### config.mk
export PLATFORM = asap7
export DESIGN_NAME = bam_row_scheduler
export DESIGN_NICKNAME = d
export VERILOG_FILES = /design/src/rtl/bam_row_scheduler_pkg.sv /design/src/rtl/bam_oe_timer.sv /design/src/rtl/bam_row_scheduler.sv
export SDC_FILE = /design/constraint.sdc
export NUM_CORES = 1
export LEC_CHECK = 0
export ABC_AREA = 1
export BUFFER_PORTS_ARGS = -buffer_cell BUFx2_ASAP7_75t_R
export CAP_MARGIN = 20
export CORE_MARGIN = 0.5
export CORE_UTILIZATION = 50
export CORNER = TC
export DETAILED_ROUTE_END_ITERATION = 6
export PLACE_DENSITY = 0.79
export SLEW_MARGIN = 20
export SYNTH_ARGS = -nofsm -noshare
export SYNTH_HDL_FRONTEND = slang
export SYNTH_HIERARCHICAL = 1
export SYNTH_MINIMUM_KEEP_SIZE = 0
export SYNTH_SLANG_ARGS = --single-unit
### constraint.sdc
# times in ps, capacitances in fF
create_clock -name in_clk -period 800 [get_ports in_clk]
set_input_delay 160 -clock in_clk [delete_from_list [all_inputs] [get_ports in_clk]]
set_output_delay 160 -clock in_clk [all_outputs]
set_load 1 [all_outputs]
### src/rtl/bam_row_scheduler_pkg.sv
// rtl/bam_row_scheduler_pkg.sv - shared widths, FSM state encoding and BAM on-time helper
package bam_row_scheduler_pkg;

    localparam int ROW_ADDR_W = 5;
    localparam int BIT_IDX_W  = 3;

    typedef enum logic [2:0] {
        ST_IDLE      = 3'd0,
        ST_WAIT_DATA = 3'd1,
        ST_BLANK     = 3'd2,
        ST_LATCH     = 3'd3,
        ST_DISPLAY   = 3'd4
    } sched_state_e;

    // Binary-weighted display time of one plane, before truncation to the counter width.
    function automatic logic [31:0] bam_on_time(input int base, input logic [BIT_IDX_W-1:0] plane);
        return 32'(base) << plane;
    endfunction

endpackage

### src/rtl/bam_oe_timer.sv
// rtl/bam_oe_timer.sv - loadable down-counter timing the blank, latch and display phases
module bam_oe_timer #(
    parameter int WIDTH = 16
) (
    input  logic             in_clk,
    input  logic             in_nrst,
    input  logic             load,
    input  logic [WIDTH-1:0] value,
    output logic             zero
);

    logic [WIDTH-1:0] count_q;
    logic [WIDTH-1:0] count_d;

    always_comb begin
        count_d = count_q;
        if (load) begin
            count_d = value;
        end else if (count_q != '0) begin
            count_d = count_q - WIDTH'(1);
        end
    end

    always_ff @(posedge in_clk or negedge in_nrst) begin
        if (!in_nrst) begin
            count_q <= '0;
        end else begin
            count_q <= count_d;
        end
    end

    assign zero = (count_q == '0);

endmodule

### src/rtl/bam_row_scheduler.sv
// rtl/bam_row_scheduler.sv - orders bit-plane row shifts and drives latch, blanking and BAM OE timing
module bam_row_scheduler
    import bam_row_scheduler_pkg::*;
#(
    parameter int ROW_COUNT      = 8,
    parameter int BIT_PLANES     = 2,
    parameter int BASE_OE_CYCLES = 4,
    parameter int BLANK_CYCLES   = 2,
    parameter int LAT_CYCLES     = 1,
    parameter int OE_CNT_WIDTH   = 16
) (
    input  logic                  in_clk,
    input  logic                  in_nrst,
    input  logic                  enable,
    output logic                  shift_start,
    output logic [ROW_ADDR_W-1:0] shift_row,
    output logic [BIT_IDX_W-1:0]  shift_bit,
    output logic                  frame_start,
    input  logic                  shift_done,
    output logic [ROW_ADDR_W-1:0] led_row,
    output logic                  led_lat,
    output logic                  led_oe,
    output logic                  busy
);

    localparam logic [ROW_ADDR_W-1:0]   LAST_ROW   = ROW_ADDR_W'(ROW_COUNT - 1);
    localparam logic [BIT_IDX_W-1:0]    LAST_BIT   = BIT_IDX_W'(BIT_PLANES - 1);
    localparam logic [OE_CNT_WIDTH-1:0] BLANK_LOAD = OE_CNT_WIDTH'(BLANK_CYCLES - 1);
    localparam logic [OE_CNT_WIDTH-1:0] LAT_LOAD   = OE_CNT_WIDTH'(LAT_CYCLES - 1);

    sched_state_e state_q, state_d;

    logic [ROW_ADDR_W-1:0] ptr_row_q, ptr_row_d;
    logic [BIT_IDX_W-1:0]  ptr_bit_q, ptr_bit_d;
    logic [ROW_ADDR_W-1:0] shift_row_q, shift_row_d;
    logic [BIT_IDX_W-1:0]  shift_bit_q, shift_bit_d;
    logic [ROW_ADDR_W-1:0] led_row_q, led_row_d;
    logic                  pending_q, pending_d;
    logic                  ready_q, ready_d;
    logic                  stopping_q, stopping_d;
    logic                  shift_start_q, shift_start_d;
    logic                  frame_start_q, frame_start_d;

    logic                    tmr_load;
    logic [OE_CNT_WIDTH-1:0] tmr_value;
    logic                    tmr_zero;
    logic [OE_CNT_WIDTH-1:0] disp_load;

    logic halt;
    logic fire;
    logic idle_entry;
    logic ready_clr;
    logic led_row_load;

    // A dropped enable halts immediately; stopping keeps the halt alive if enable bounces back.
    assign halt      = stopping_q | ~enable;
    assign disp_load = OE_CNT_WIDTH'(bam_on_time(BASE_OE_CYCLES, shift_bit_q) - 32'd1);

    always_comb begin
        state_d      = state_q;
        tmr_load     = 1'b0;
        tmr_value    = '0;
        idle_entry   = 1'b0;
        ready_clr    = 1'b0;
        led_row_load = 1'b0;
        unique case (state_q)
            ST_IDLE: begin
                if (enable && !pending_q) begin
                    state_d = ST_WAIT_DATA;
                end
            end
            ST_WAIT_DATA: begin
                if (halt && !pending_q) begin
                    state_d    = ST_IDLE;
                    idle_entry = 1'b1;
                end else if (ready_q) begin
                    state_d      = ST_BLANK;
                    tmr_load     = 1'b1;
                    tmr_value    = BLANK_LOAD;
                    led_row_load = 1'b1;
                end
            end
            ST_BLANK: begin
                if (tmr_zero) begin
                    state_d   = ST_LATCH;
                    tmr_load  = 1'b1;
                    tmr_value = LAT_LOAD;
                end
            end
            ST_LATCH: begin
                if (tmr_zero) begin
                    state_d   = ST_DISPLAY;
                    tmr_load  = 1'b1;
                    tmr_value = disp_load;
                    ready_clr = 1'b1;
                end
            end
            ST_DISPLAY: begin
                if (tmr_zero) begin
                    if (halt) begin
                        state_d    = ST_IDLE;
                        idle_entry = 1'b1;
                    end else if (ready_q) begin
                        state_d      = ST_BLANK;
                        tmr_load     = 1'b1;
                        tmr_value    = BLANK_LOAD;
                        led_row_load = 1'b1;
                    end else begin
                        state_d = ST_WAIT_DATA;
                    end
                end
            end
            default: begin
                state_d = ST_IDLE;
            end
        endcase
    end

    always_comb begin
        fire          = enable && !pending_q && !ready_q && !stopping_q;
        ptr_row_d     = ptr_row_q;
        ptr_bit_d     = ptr_bit_q;
        shift_row_d   = shift_row_q;
        shift_bit_d   = shift_bit_q;
        pending_d     = pending_q;
        ready_d       = ready_q;
        stopping_d    = stopping_q;
        shift_start_d = fire;
        frame_start_d = fire && (ptr_row_q == '0) && (ptr_bit_q == '0);
        led_row_d     = led_row_load ? shift_row_q : led_row_q;

        if (fire) begin
            pending_d   = 1'b1;
            shift_row_d = ptr_row_q;
            shift_bit_d = ptr_bit_q;
            if (ptr_bit_q == LAST_BIT) begin
                ptr_bit_d = '0;
                ptr_row_d = (ptr_row_q == LAST_ROW) ? '0 : ptr_row_q + ROW_ADDR_W'(1);
            end else begin
                ptr_bit_d = ptr_bit_q + BIT_IDX_W'(1);
            end
        end

        // A shift finishing after the scheduler went idle must not leave stale data marked ready.
        if (shift_done && pending_q) begin
            pending_d = 1'b0;
            if (state_q != ST_IDLE) begin
                ready_d = 1'b1;
            end
        end
        if (ready_clr) begin
            ready_d = 1'b0;
        end
        if (!enable && state_q != ST_IDLE) begin
            stopping_d = 1'b1;
        end
        if (idle_entry) begin
            ready_d    = 1'b0;
            stopping_d = 1'b0;
            ptr_row_d  = '0;
            ptr_bit_d  = '0;
        end
    end

    always_ff @(posedge in_clk or negedge in_nrst) begin
        if (!in_nrst) begin
            state_q       <= ST_IDLE;
            ptr_row_q     <= '0;
            ptr_bit_q     <= '0;
            shift_row_q   <= '0;
            shift_bit_q   <= '0;
            led_row_q     <= '0;
            pending_q     <= 1'b0;
            ready_q       <= 1'b0;
            stopping_q    <= 1'b0;
            shift_start_q <= 1'b0;
            frame_start_q <= 1'b0;
        end else begin
            state_q       <= state_d;
            ptr_row_q     <= ptr_row_d;
            ptr_bit_q     <= ptr_bit_d;
            shift_row_q   <= shift_row_d;
            shift_bit_q   <= shift_bit_d;
            led_row_q     <= led_row_d;
            pending_q     <= pending_d;
            ready_q       <= ready_d;
            stopping_q    <= stopping_d;
            shift_start_q <= shift_start_d;
            frame_start_q <= frame_start_d;
        end
    end

    bam_oe_timer #(
        .WIDTH (OE_CNT_WIDTH)
    ) u_timer (
        .in_clk  (in_clk),
        .in_nrst (in_nrst),
        .load    (tmr_load),
        .value   (tmr_value),
        .zero    (tmr_zero)
    );

    assign shift_start = shift_start_q;
    assign frame_start = frame_start_q;
    assign shift_row   = shift_row_q;
    assign shift_bit   = shift_bit_q;
    assign led_row     = led_row_q;
    assign led_lat     = (state_q == ST_LATCH);
    assign led_oe      = (state_q == ST_DISPLAY);
    assign busy        = (state_q != ST_IDLE) || pending_q;

endmodule

Word level (Yosys, flattened, before mapping) --
Cells that the tools add are included.
Storage, ports and cells: register bits 45, input bits 4, output and inout port bits 18
Cells by class: add/subtract/negate cells 4, eq/ne operators 11, shift-type cells 1, multiplexer cells 44, bitwise gates (word level) 2, reductions and logical operators 30
Operators by type and width (number):
- $mux W16 | 5
- $pmux W16 S3 | 1
- $sub A16 B1 Y16 const B | 2
- $mux W3 | 9
- $mux W5 | 4
- $mux W1 | 19
- $logic_not A16 Y1 | 1
- $reduce_bool A16 Y1 | 1
- $shl A3 B3 Y16 const A | 1
- $pmux W3 S5 | 1
- $reduce_bool A2 Y1 | 5
- $reduce_bool A3 Y1 | 3
- $logic_and A1 B1 Y1 | 8
- $eq A3 B1 Y1 const B | 2
- $eq A3 B2 Y1 const B | 2
- $logic_not A3 Y1 | 2
- $add A5 B1 Y5 const B | 1
- $eq A5 B3 Y1 const B | 1
- $logic_not A5 Y1 | 1
- $reduce_and A5 Y1 | 1
- $logic_not A1 Y1 | 4
- $mux W2 | 2
- $ne A2 B1 Y1 const B | 2
- $ne A2 B2 Y1 const B | 2
- other kinds (10) | 12

Depth between registers and ports, before layout --
Gate-level depths: netlist (run 1).
depth after elaboration 7, mapped depth 13, gate-level depth less buffers 12

Modules after synthesis --
Netlist (run 1), hierarchy kept.
By module, submodules not included:
- bam_row_scheduler | times used 1, cells an instance 206, area each 28.241 µm²
- bam_oe_timer | times used 1, cells an instance 145, area each 18.487 µm²

Least setup slack after synthesis (run 1) --
Ideal clock, no wire load.
path type input port to flip-flop, start point input enable, end point register u_timer.count_q[9], arrival time 395.6 ps, path slack 395.9 ps, stages on the path 10, buffers on the path 1, path through NAND2x2 -> NAND2x2 -> NAND3x1 -> INVx1 -> OR3x1 -> INVx1 -> BUFx2 -> OAI21x1 -> OAI21x1 -> NOR2x1
Between the ends: word-level cells in the longest chain between the ends 6, elaborated cells on any way between the ends 9, classes of those cells mux: 5; bitwise: 2; reduce/logical: 2
Ends and longest elaborated chain:
- start, declared | RTL line bam_row_scheduler.sv:14 | input logic enable,
- $not A1 Y1 * | RTL line bam_row_scheduler.sv:56 | assign halt = stopping_q | ~enable;
- $or A1 B1 Y1 * | RTL line bam_row_scheduler.sv:56
- $mux W1 or $logic_and A1 B1 Y1 (tied branches) | RTL line bam_row_scheduler.sv:100, bam_row_scheduler.sv:73
- $mux W1 (on tied branches) | RTL line bam_row_scheduler.sv:99, bam_row_scheduler.sv:73
- $pmux W1 S3 * | RTL line bam_row_scheduler.sv:66 | unique case (state_q)
- named net tmr_load | RTL line bam_row_scheduler.sv:44 | logic tmr_load;
- $mux W16 or $reduce_bool A2 Y1 (tied branches)
- end signal, assigned | RTL line bam_oe_timer.sv:28 | count_q <= count_d;
- end, declared | RTL line bam_oe_timer.sv:12 | logic [WIDTH-1:0] count_q;
Mark *: on every way through the listed nets, which the timed path passes. The rest lies on a longest branch. A chain may end at the register's enable or synchronous reset.

Worst setup path after layout (run 1) --
start point register u_timer.count_q[0], end point register u_timer.count_q[3]
Between the ends: word-level cells in the longest chain between the ends 4, elaborated cells on any way between the ends 12, classes of those cells add/sub: 1; mux: 8; reduce/logical: 3
Ends and longest elaborated chain:
- $logic_not A16 Y1 * | RTL line bam_oe_timer.sv:32 | assign zero = (count_q == '0);
- named net tmr_zero | RTL line bam_row_scheduler.sv:46 | logic tmr_zero;
- $mux W1 (on tied branches) | RTL line bam_row_scheduler.sv:84, bam_row_scheduler.sv:91, bam_row_scheduler.sv:99
- $pmux W1 S3 * | RTL line bam_row_scheduler.sv:66
- named net tmr_load | RTL line bam_row_scheduler.sv:44
- $mux W16 or $reduce_bool A2 Y1 (tied branches)
Mark *: on every way through the listed nets, which the timed path passes. The rest lies on a longest branch. The select of a mux whose other input is x is not followed.

==> impl_metrics.ini, run 1 <==
[run_status]
status = finished clean

[synth]
netlist.area_leader.share_pct = 36.5
synthSimpleGateAreaFrac_pct = 37.3
synth-adder-area-share_pct = 0
synth_comb_area_leader = simple AND/OR/NAND/NOR gates
yosysSeqAreaShare_pct = 36.5
yosys_warnings = 33
yosysUniqueCellTypes = 37
synth_compound_area_share_pct = 16.8
netlist_top_cells_area = DFFASRHQNx1, NAND2x1, NOR2x1
synthCells = 351
synth_xor_area_share_pct = 0.686
yosys.area.top_type = DFFASRHQNx1
ys_ff_latch = 45
netlist_area_um2 = 46.7
synth.avg_cell_area_um2 = 0.133

[die]
die_area_um2 = 114
ios = 22
die_h_um = 10.7
start_util_pct = 51.4
dieWidth_um = 10.7
rows = 35
core_um2 = 90.8

[clock_tree]
ctsResizeCount = 0
clk_pin_slew_ps = 42
hold_buffers = 0
cts_root_buf = BUFx2
h-tree-depth = 2
cts_sinks = 45
cts_buffers = 5
clockBufferDepth = 2
insertion_delay_ps = 58
cts_setup_buffers = 0
cts_tree = done

[detailed_routing]
drt-pass1-iter-count = 3
antenna_left = 0
drc_errors = 0
drt_wl_total_um = 751
wl_per_cell_um = 1.54
drtIter0Drc = 73
via_count = 3011
vias_per_cell = 6.16

[sta]
clock_skew_ps = 6.66
finalCritPeriodShare_pct = 73.9
finalCriticalPeriod_ps = 591
fmax_mhz = 1690
maxSlewViolCount = 0
worst_pin_slew_ps = 216
rsz0062_at_grt = no
setup_violations = 0
tns_ps = 0
relSlewSlack_pct = 32.5
final_hold_viol_count = 0

[placement]
gp_congestion = 0.500
hpwl_um = 590
portBuffers = 21
dpl.cell_count = 481

[hold_path]
hp-class = reg2reg

[setup_path]
rrSetupSlack_ps = 209
critPathLaunchType = flop
rr_endpoint = u_timer/count_q[3]$_DFFE_PN0P_
end_kind = flop
cp_data_required_time_ps = 850
crit_arrival_ps = 642
worstRegToRegCells = 11
crit_start = u_timer/count_q[0]$_DFFE_PN0P_
path_max_fanout = 21
r2r_start = u_timer/count_q[0]$_DFFE_PN0P_
crit_end = u_timer/count_q[3]$_DFFE_PN0P_
path_class = reg2reg

[power_and_ir_drop]
ir_worst_vdd_v = 0.000595
cellPowerDensity_nw_per_um2 = 1560
leakagePower_uw = 0.0435

[finish]
syn_to_final_growth_pct = 10.6
nNetsFinal = 422
antenna_cells = 0
final_cell_mix = NAND2x1, DFFASRHQNx1, TIEHIx1, INVx1, NOR2x1
final_common_cell = NAND2x1
layout-drive-gt1-share_pct = 17.2
final-instance-count-excl-fill = 489

[job]
cap_violations = 0

[global_route]
grt_pass1_wl_um = 1270
grt_overflow = 0
grt_max_degree = 46
grt_pass1_vias = 2895
grt_usage_pct = 8.70
[cells by family after synthesis]
group,Yosys count
AOI/OAI and AO/OA,73
xor gates and xnor gates,2
buffers and inverters,61
DFF,45
other,3
and+or+nand+nor,167
[registers in the layout (all words and copies together), names as in the netlist]
| name | count |
|---|---|
| shift_start | 1 |
| u_timer/count_q | 16 |
| pending_q | 1 |
| shift_bit | 3 |
| ptr_bit_q | 3 |
| shift_row | 5 |
| led_row | 5 |
| ready_q | 1 |
| state_q | 3 |
| frame_start | 1 |
| stopping_q | 1 |
| ptr_row_q | 5 |
[stage by stage]
| step | worst slack, ps | hold slack, ps | power (uW) | util, % | area (um2) |
|---|---|---|---|---|---|
| after global routing | 189 | 57.3 | 83.2 | 56.9 | 51.7 |
| after floorplan | 396 | 54.9 | 45.8 | - | 48.9 |
| final | 209 | 55.3 | 80.5 | 56.9 | 51.7 |
| after CTS | 212 | 55.7 | 81.0 | 56.9 | 51.7 |
| after global placement | 192 | 57.2 | 47.4 | 56.1 | 51.0 |
| after detailed placement | 184 | 57.6 | 47.4 | 56.1 | 51.0 |
[worst min path at each step]
stage,from,end,slack (ps),cells after the start
CTS,shift_bit[0]$_DFFE_PN0P_,shift_bit[0]$_DFFE_PN0P_,56,1
finish,shift_bit[0]$_DFFE_PN0P_,shift_bit[0]$_DFFE_PN0P_,55,1
global route,shift_bit[0]$_DFFE_PN0P_,shift_bit[0]$_DFFE_PN0P_,57,1
floorplan,shift_bit[0]$_DFFE_PN0P_,shift_bit[0]$_DFFE_PN0P_,55,1
global placement,shift_bit[0]$_DFFE_PN0P_,shift_bit[0]$_DFFE_PN0P_,57,1
detailed placement,shift_bit[0]$_DFFE_PN0P_,shift_bit[0]$_DFFE_PN0P_,58,1
[critical path, cell delays in order (launching register included)]
cell and delay [ps]:
DFFASRHQNx1 82, NAND2x2 37, NOR2x2 26, NAND2x1 26, NOR3x1 25, AND3x1 40
NAND3x2 50, INVx1 21, OR3x1 94, INVx1 34, AND4x1 107, NOR2x1 34
[routing by layer]
metal	wire length (um)	global-route usage (%)	share of wire, %
M4	39	1.52	5.2
M3	432	20.1	58
M2	262	18.2	35
M6	0	0	0
M7	0	0	0
M5	17	2.02	2.3
[power by group]
part	switching [uW]	total (uW)	internal, uW
Combinational	3.21	3.51	0.264
Clock	22.1	34.8	12.7
Sequential	0	42.2	42.2
Total	25.3	80.5	55.2
[final cells by class]
class                           instances  area [um2]
Clock buffer                            6       0.569
Fill cell                             495        39.1
Tie cell                               52        2.27
Multi-Input combinational cell        242        25.6
Inverter                               50        2.38
Sequential cell                        45        17.1
Clock inverter                          2       0.146
Timing Repair Buffer                   22        1.62
Tap cell                               70        2.04
[cell usage after synthesis]
master       number
AND2x4            1
AND3x4            1
BUFx12f           2
AO21x1           27
AOI21x1          19
TIEHIx1           2
OA21x2            3
OR3x1             4
XOR2x2            1
OR2x2             2
OAI22x1           2
AOI221x1          1
NOR2x1           38
NOR3x1            7
OAI21x1          19
DFFASRHQNx1      45
NAND2x1          66
AND2x2           12
BUFx2             4
INVx5             1
NAND3x2           3
AOI211x1          1
NOR2x2            5
AND3x2            1
TIELOx1           1
INVx2             2
XNOR2x2           1
INVx3             2
AND3x1            9
BUFx6f            5
NAND2x2           4
INVx4             1
INVx1            44
AO21x2            1
NOR3x2            1
NAND3x1          10
AND4x1            3
(Power assumes the default switching activity.)
==> run 2: changes to the inputs <==
- clock period: 800 -> 600 ps (I/O delays scaled with it)
==> impl_metrics.ini, run 2 (same netlist as run 1, synthesis figures left out) <==
[run_status]
status = finished clean

[clock_tree]
cts_root_buf = BUFx2
insertion_delay_ps = 59
cts_tree = done
cts_buffers = 5
clk_pin_slew_ps = 47
h-tree-depth = 2
ctsResizeCount = 0
hold_buffers = 0
cts_sinks = 45
clockBufferDepth = 2
cts_setup_buffers = 0

[die]
ios = 22
core_um2 = 90.8
start_util_pct = 51.4
dieWidth_um = 10.7
rows = 35
die_area_um2 = 114
die_h_um = 10.7

[sta]
maxSlewViolCount = 0
finalCriticalPeriod_ps = 500
fmax_mhz = 2000
holdWs_ps = 55.9
setup_violations = 0
relSlewSlack_pct = 37.6
tns_ps = 0
rsz0062_at_grt = no
worst_pin_slew_ps = 200
final_hold_viol_count = 0
clock_skew_ps = 7.04
finalCritPeriodShare_pct = 83.3

[global_route]
grt_overflow = 0
grt_pass1_vias = 2812
grt_usage_pct = 8.48
grt_max_degree = 46
grt_pass1_wl_um = 1240

[setup_path]
crit_arrival_ps = 557
path_max_fanout = 15
path_cells = NAND2x2, NOR2x2, NAND2x1, NOR3x1, AND3x1, NAND3x2, INVx1, OR3x1, INVx1, AND4x1, NOR2x1
cp_common_cell = INVx1
slowest_stage = AND4x1
cp_data_required_time_ps = 657
crit_family = simple AND/OR/NAND/NOR gates
end_kind = flop
worst-path-buf-inv = 2
slowest_delay_ps = 105
path_class = reg2reg
critPathLaunchType = flop

[finish]
utilization_pct = 57.2
layout-drive-gt1-share_pct = 17.4
final-instance-count-excl-fill = 490
n_fill_cell = 485
final_common_cell = NAND2x1
largest_register_ffs = 16
syn_to_final_growth_pct = 11.2
stdcell_area_um2 = 51.9
largest-register = u_timer/count_q
final_cell_mix = NAND2x1, DFFASRHQNx1, TIEHIx1, INVx1, NOR2x1
antenna_cells = 0
nNetsFinal = 423

[placement]
dpl.cell_count = 482
post_dp_cell_area_um2 = 51.1
gp_congestion = 0.517
hpwl_um = 566
portBuffers = 21

[detailed_routing]
antenna_left = 0
via_count = 2945
drc_errors = 0
drt_wl_total_um = 734
wl_per_cell_um = 1.50
vias_per_cell = 6.01
drt-pass1-iter-count = 3
drtIter0Drc = 26

[hold_path]
hp-class = reg2reg

[job]
cap_violations = 0

[power_and_ir_drop]
cellPowerDensity_nw_per_um2 = 2020
leakagePower_uw = 0.0436
ir_worst_vdd_v = 0.000706
==> run 2: cell count changes in the layout (fill, tap and decap cells not counted), sizes merged <==
cell,delta
CKINVDC,+1
==> run 2: layout make-up <==
class	count	area, um2	share of cell area (%)
Clock inverter	3	0.510	0.982
Tie cell	52	2.27	4.38
Inverter	50	2.38	4.57
Tap cell	70	2.04	3.93
Sequential cell	45	17.1	32.8
Clock buffer	5	0.365	0.702
Multi-Input combinational cell	242	25.6	49.3
Timing Repair Buffer	23	1.71	3.28
==> run 2: per-layer routing <==
layer	GRT usage (%)	vias up	wire length (um)
M7	0	-	0
M6	0	0	0
M5	2.02	0	17
M4	1.66	23	35
M3	18.9	98	404
M2	18.4	1635	276
M1	-	1189	-
==> run 2: path summary, 6_finish.rpt <==
kind / from / endpoint / slack [ps] / cells after the start
min in group asynchronous: in_nrst / u_timer/count_q[8]$_DFFE_PN0P_ / 91 / 1
max in group asynchronous: in_nrst / shift_row[0]$_DFFE_PN0P_ / 464 / 1
max reg2reg: u_timer/count_q[0]$_DFFE_PN0P_ / u_timer/count_q[3]$_DFFE_PN0P_ / 100 / 11
min reg2reg: shift_bit[0]$_DFFE_PN0P_ / shift_bit[0]$_DFFE_PN0P_ / 56 / 1
max: u_timer/count_q[0]$_DFFE_PN0P_ / u_timer/count_q[3]$_DFFE_PN0P_ / 100 / 11
min: shift_bit[0]$_DFFE_PN0P_ / shift_bit[0]$_DFFE_PN0P_ / 56 / 1
==> run 2: metrics by stage <==
stage               setup slack [ps]  power, uW
floorplan                        196       61.0
global placement                 117       63.1
detailed placement               106       63.1
CTS                              101        106
global route                    82.1        108
finish                           100        105
==> run 2: report_power, final <==
| part | switching (uW) | internal [uW] | total [uW] |
|---|---|---|---|
| Sequential | 0 | 56.3 | 56.3 |
| Clock | 32.1 | 11.8 | 44.0 |
| Combinational | 4.24 | 0.352 | 4.63 |
| Total | 36.4 | 68.5 | 105 |
==> run 3: changes to the inputs <==
- clock period: 600 -> 490 ps (I/O delays scaled with it)
==> impl_metrics.ini, run 3 (same netlist as run 1, synthesis figures left out) <==
[global_route]
grt_pass1_wl_um = 1310
grt_pass1_vias = 2913
grt_overflow = 0
grt_usage_pct = 9.05
grt_max_degree = 46

[clock_tree]
cts_sinks = 45
clockBufferDepth = 2
insertion_delay_ps = 60
h-tree-depth = 2
cts_setup_buffers = 0
hold_buffers = 0
cts_tree = done
clk_pin_slew_ps = 47
cts_root_buf = BUFx2
cts_buffers = 5
ctsResizeCount = 0

[setup_path]
path_max_fanout = 8
r2r_start = u_timer/count_q[0]$_DFFE_PN0P_
crit_family = simple AND/OR/NAND/NOR gates
worstRegToRegCells = 12
cp_data_required_time_ps = 545
rr_endpoint = u_timer/count_q[3]$_DFFE_PN0P_
worst-path-buf-inv = 3
rrSetupSlack_ps = 43
path_class = reg2reg
crit_start = u_timer/count_q[0]$_DFFE_PN0P_
path_cells = NAND2x2, NOR2x2, NAND2x1, NOR3x1, AND3x1, INVx1, NOR2x1, OR3x1, INVx1, AND4x1, BUFx3, NOR2x1
critPathLaunchType = flop
end_kind = flop
slowest_delay_ps = 82
slowest_stage = DFFASRHQNx1
crit_arrival_ps = 502

[finish]
syn_to_final_growth_pct = 11.9
stdcell_area_um2 = 52.3
nNetsFinal = 427
final_common_cell = NAND2x1
seqCellArea_um2 = 17.1
largest_register_ffs = 16
layout-drive-gt1-share_pct = 18.2
antenna_cells = 0
largest-register = u_timer/count_q
multi_input_area_um2 = 25.6
final_cell_mix = NAND2x1, DFFASRHQNx1, TIEHIx1, INVx1, NOR2x1
n_fill_cell = 486

[detailed_routing]
drt-m2-wl_um = 288
drt-pass1-iter-count = 4
antenna_left = 0
vias_per_cell = 6.14
drc_errors = 0
via_count = 3035
drt_wl_total_um = 770
wl_per_cell_um = 1.56
dr_wl_m4_um = 43
route.m3.wl_um = 422
drtIter0Drc = 64

[sta]
tns_ps = 0
fmax_mhz = 2240
relSlewSlack_pct = 34.1
final_hold_viol_count = 0
maxSlewViolCount = 0
setup_slack_ps = 43.4
rsz0062_at_grt = no
finalCriticalPeriod_ps = 447
finalCritPeriodShare_pct = 91.1
worst_pin_slew_ps = 211
setup_violations = 0
clock_skew_ps = 7.90

[die]
start_util_pct = 51.4
rows = 35
die_h_um = 10.7
ios = 22
core_um2 = 90.8
die_area_um2 = 114
dieWidth_um = 10.7

[job]
cap_violations = 0

[power_and_ir_drop]
p_clk_share_pct = 42.7
leakagePower_uw = 0.0444
p_int_uw = 83.9
cellPowerDensity_nw_per_um2 = 2490
p_sw_share_pct = 35.5
comb_power_share_pct = 4.4
ir_worst_vdd_v = 0.00104
power_frac_seq_pct = 52.9
p_sw_uw = 46.3
power_uw = 130

[placement]
portBuffers = 21
gp_congestion = 0.555
dpl_worst_slack_ps = 53.7
post_dp_cell_area_um2 = 51.4
hpwl_um = 593

[run_status]
status = finished clean

[hold_path]
hold_start = shift_bit[0]$_DFFE_PN0P_
min_to = shift_bit[0]$_DFFE_PN0P_
hp-class = reg2reg
min_delay_path_depth = 1
run 3: changes by cell type in the layout (fill, tap and decap cells not counted), sizes merged:
cell and delta:
BUF +4
run 3: layer usage:
metal  share of wire, %  track usage (%)  vias up
M7                    0                0        -
M6                    0                0        0
M5                  2.1             2.10        0
M4                  5.6             1.63       22
M3                   55             20.3      108
M2                   37             19.7     1709
M1                    -                -     1196
run 3: layout make-up:
| cell class | instances | share of cell area, % |
|---|---|---|
| multi-input combinational | 242 | 49.0 |
| sequential | 45 | 32.6 |
| inverter | 50 | 4.54 |
| tie | 52 | 4.35 |
| timing repair buffer | 27 | 3.93 |
| tap | 70 | 3.90 |
| clock inverter | 3 | 0.976 |
| clock buffer | 5 | 0.697 |
run 3: through the flow:
step | hold slack [ps] | cells | utilization, %
CTS | 58.8 | 494 | 57.6
global placement | 59.9 | 486 | 56.6
global route | 57.3 | 494 | 57.6
finish | 57.5 | 494 | 57.6
detailed placement | 60.5 | 486 | 56.6
floorplan | 54.9 | 400 | -
run 3: worst max path at each step:
stage | cells after the start | slack, ps | endpoint
2_1_floorplan | 13 | 86 | u_timer/count_q[9]$_DFFE_PN0P_
3_3_place_gp | 12 | 62 | u_timer/count_q[10]$_DFFE_PN0P_
3_5_place_dp | 12 | 54 | u_timer/count_q[14]$_DFFE_PN0P_
5_1_grt | 12 | 29 | u_timer/count_q[3]$_DFFE_PN0P_
6_report | 12 | 43 | u_timer/count_q[3]$_DFFE_PN0P_
4_1_cts | 12 | 46 | u_timer/count_q[3]$_DFFE_PN0P_
run 3: power by group through the flow:
stage	clock network [uW]	registers (uW)	logic, uW
detailed placement	0	71.8	5.58
finish	55.6	68.9	5.70
global route	59.4	68.9	6.24
CTS	56.3	68.9	5.58
global placement	0	71.8	5.54
floorplan	0	71.7	2.94
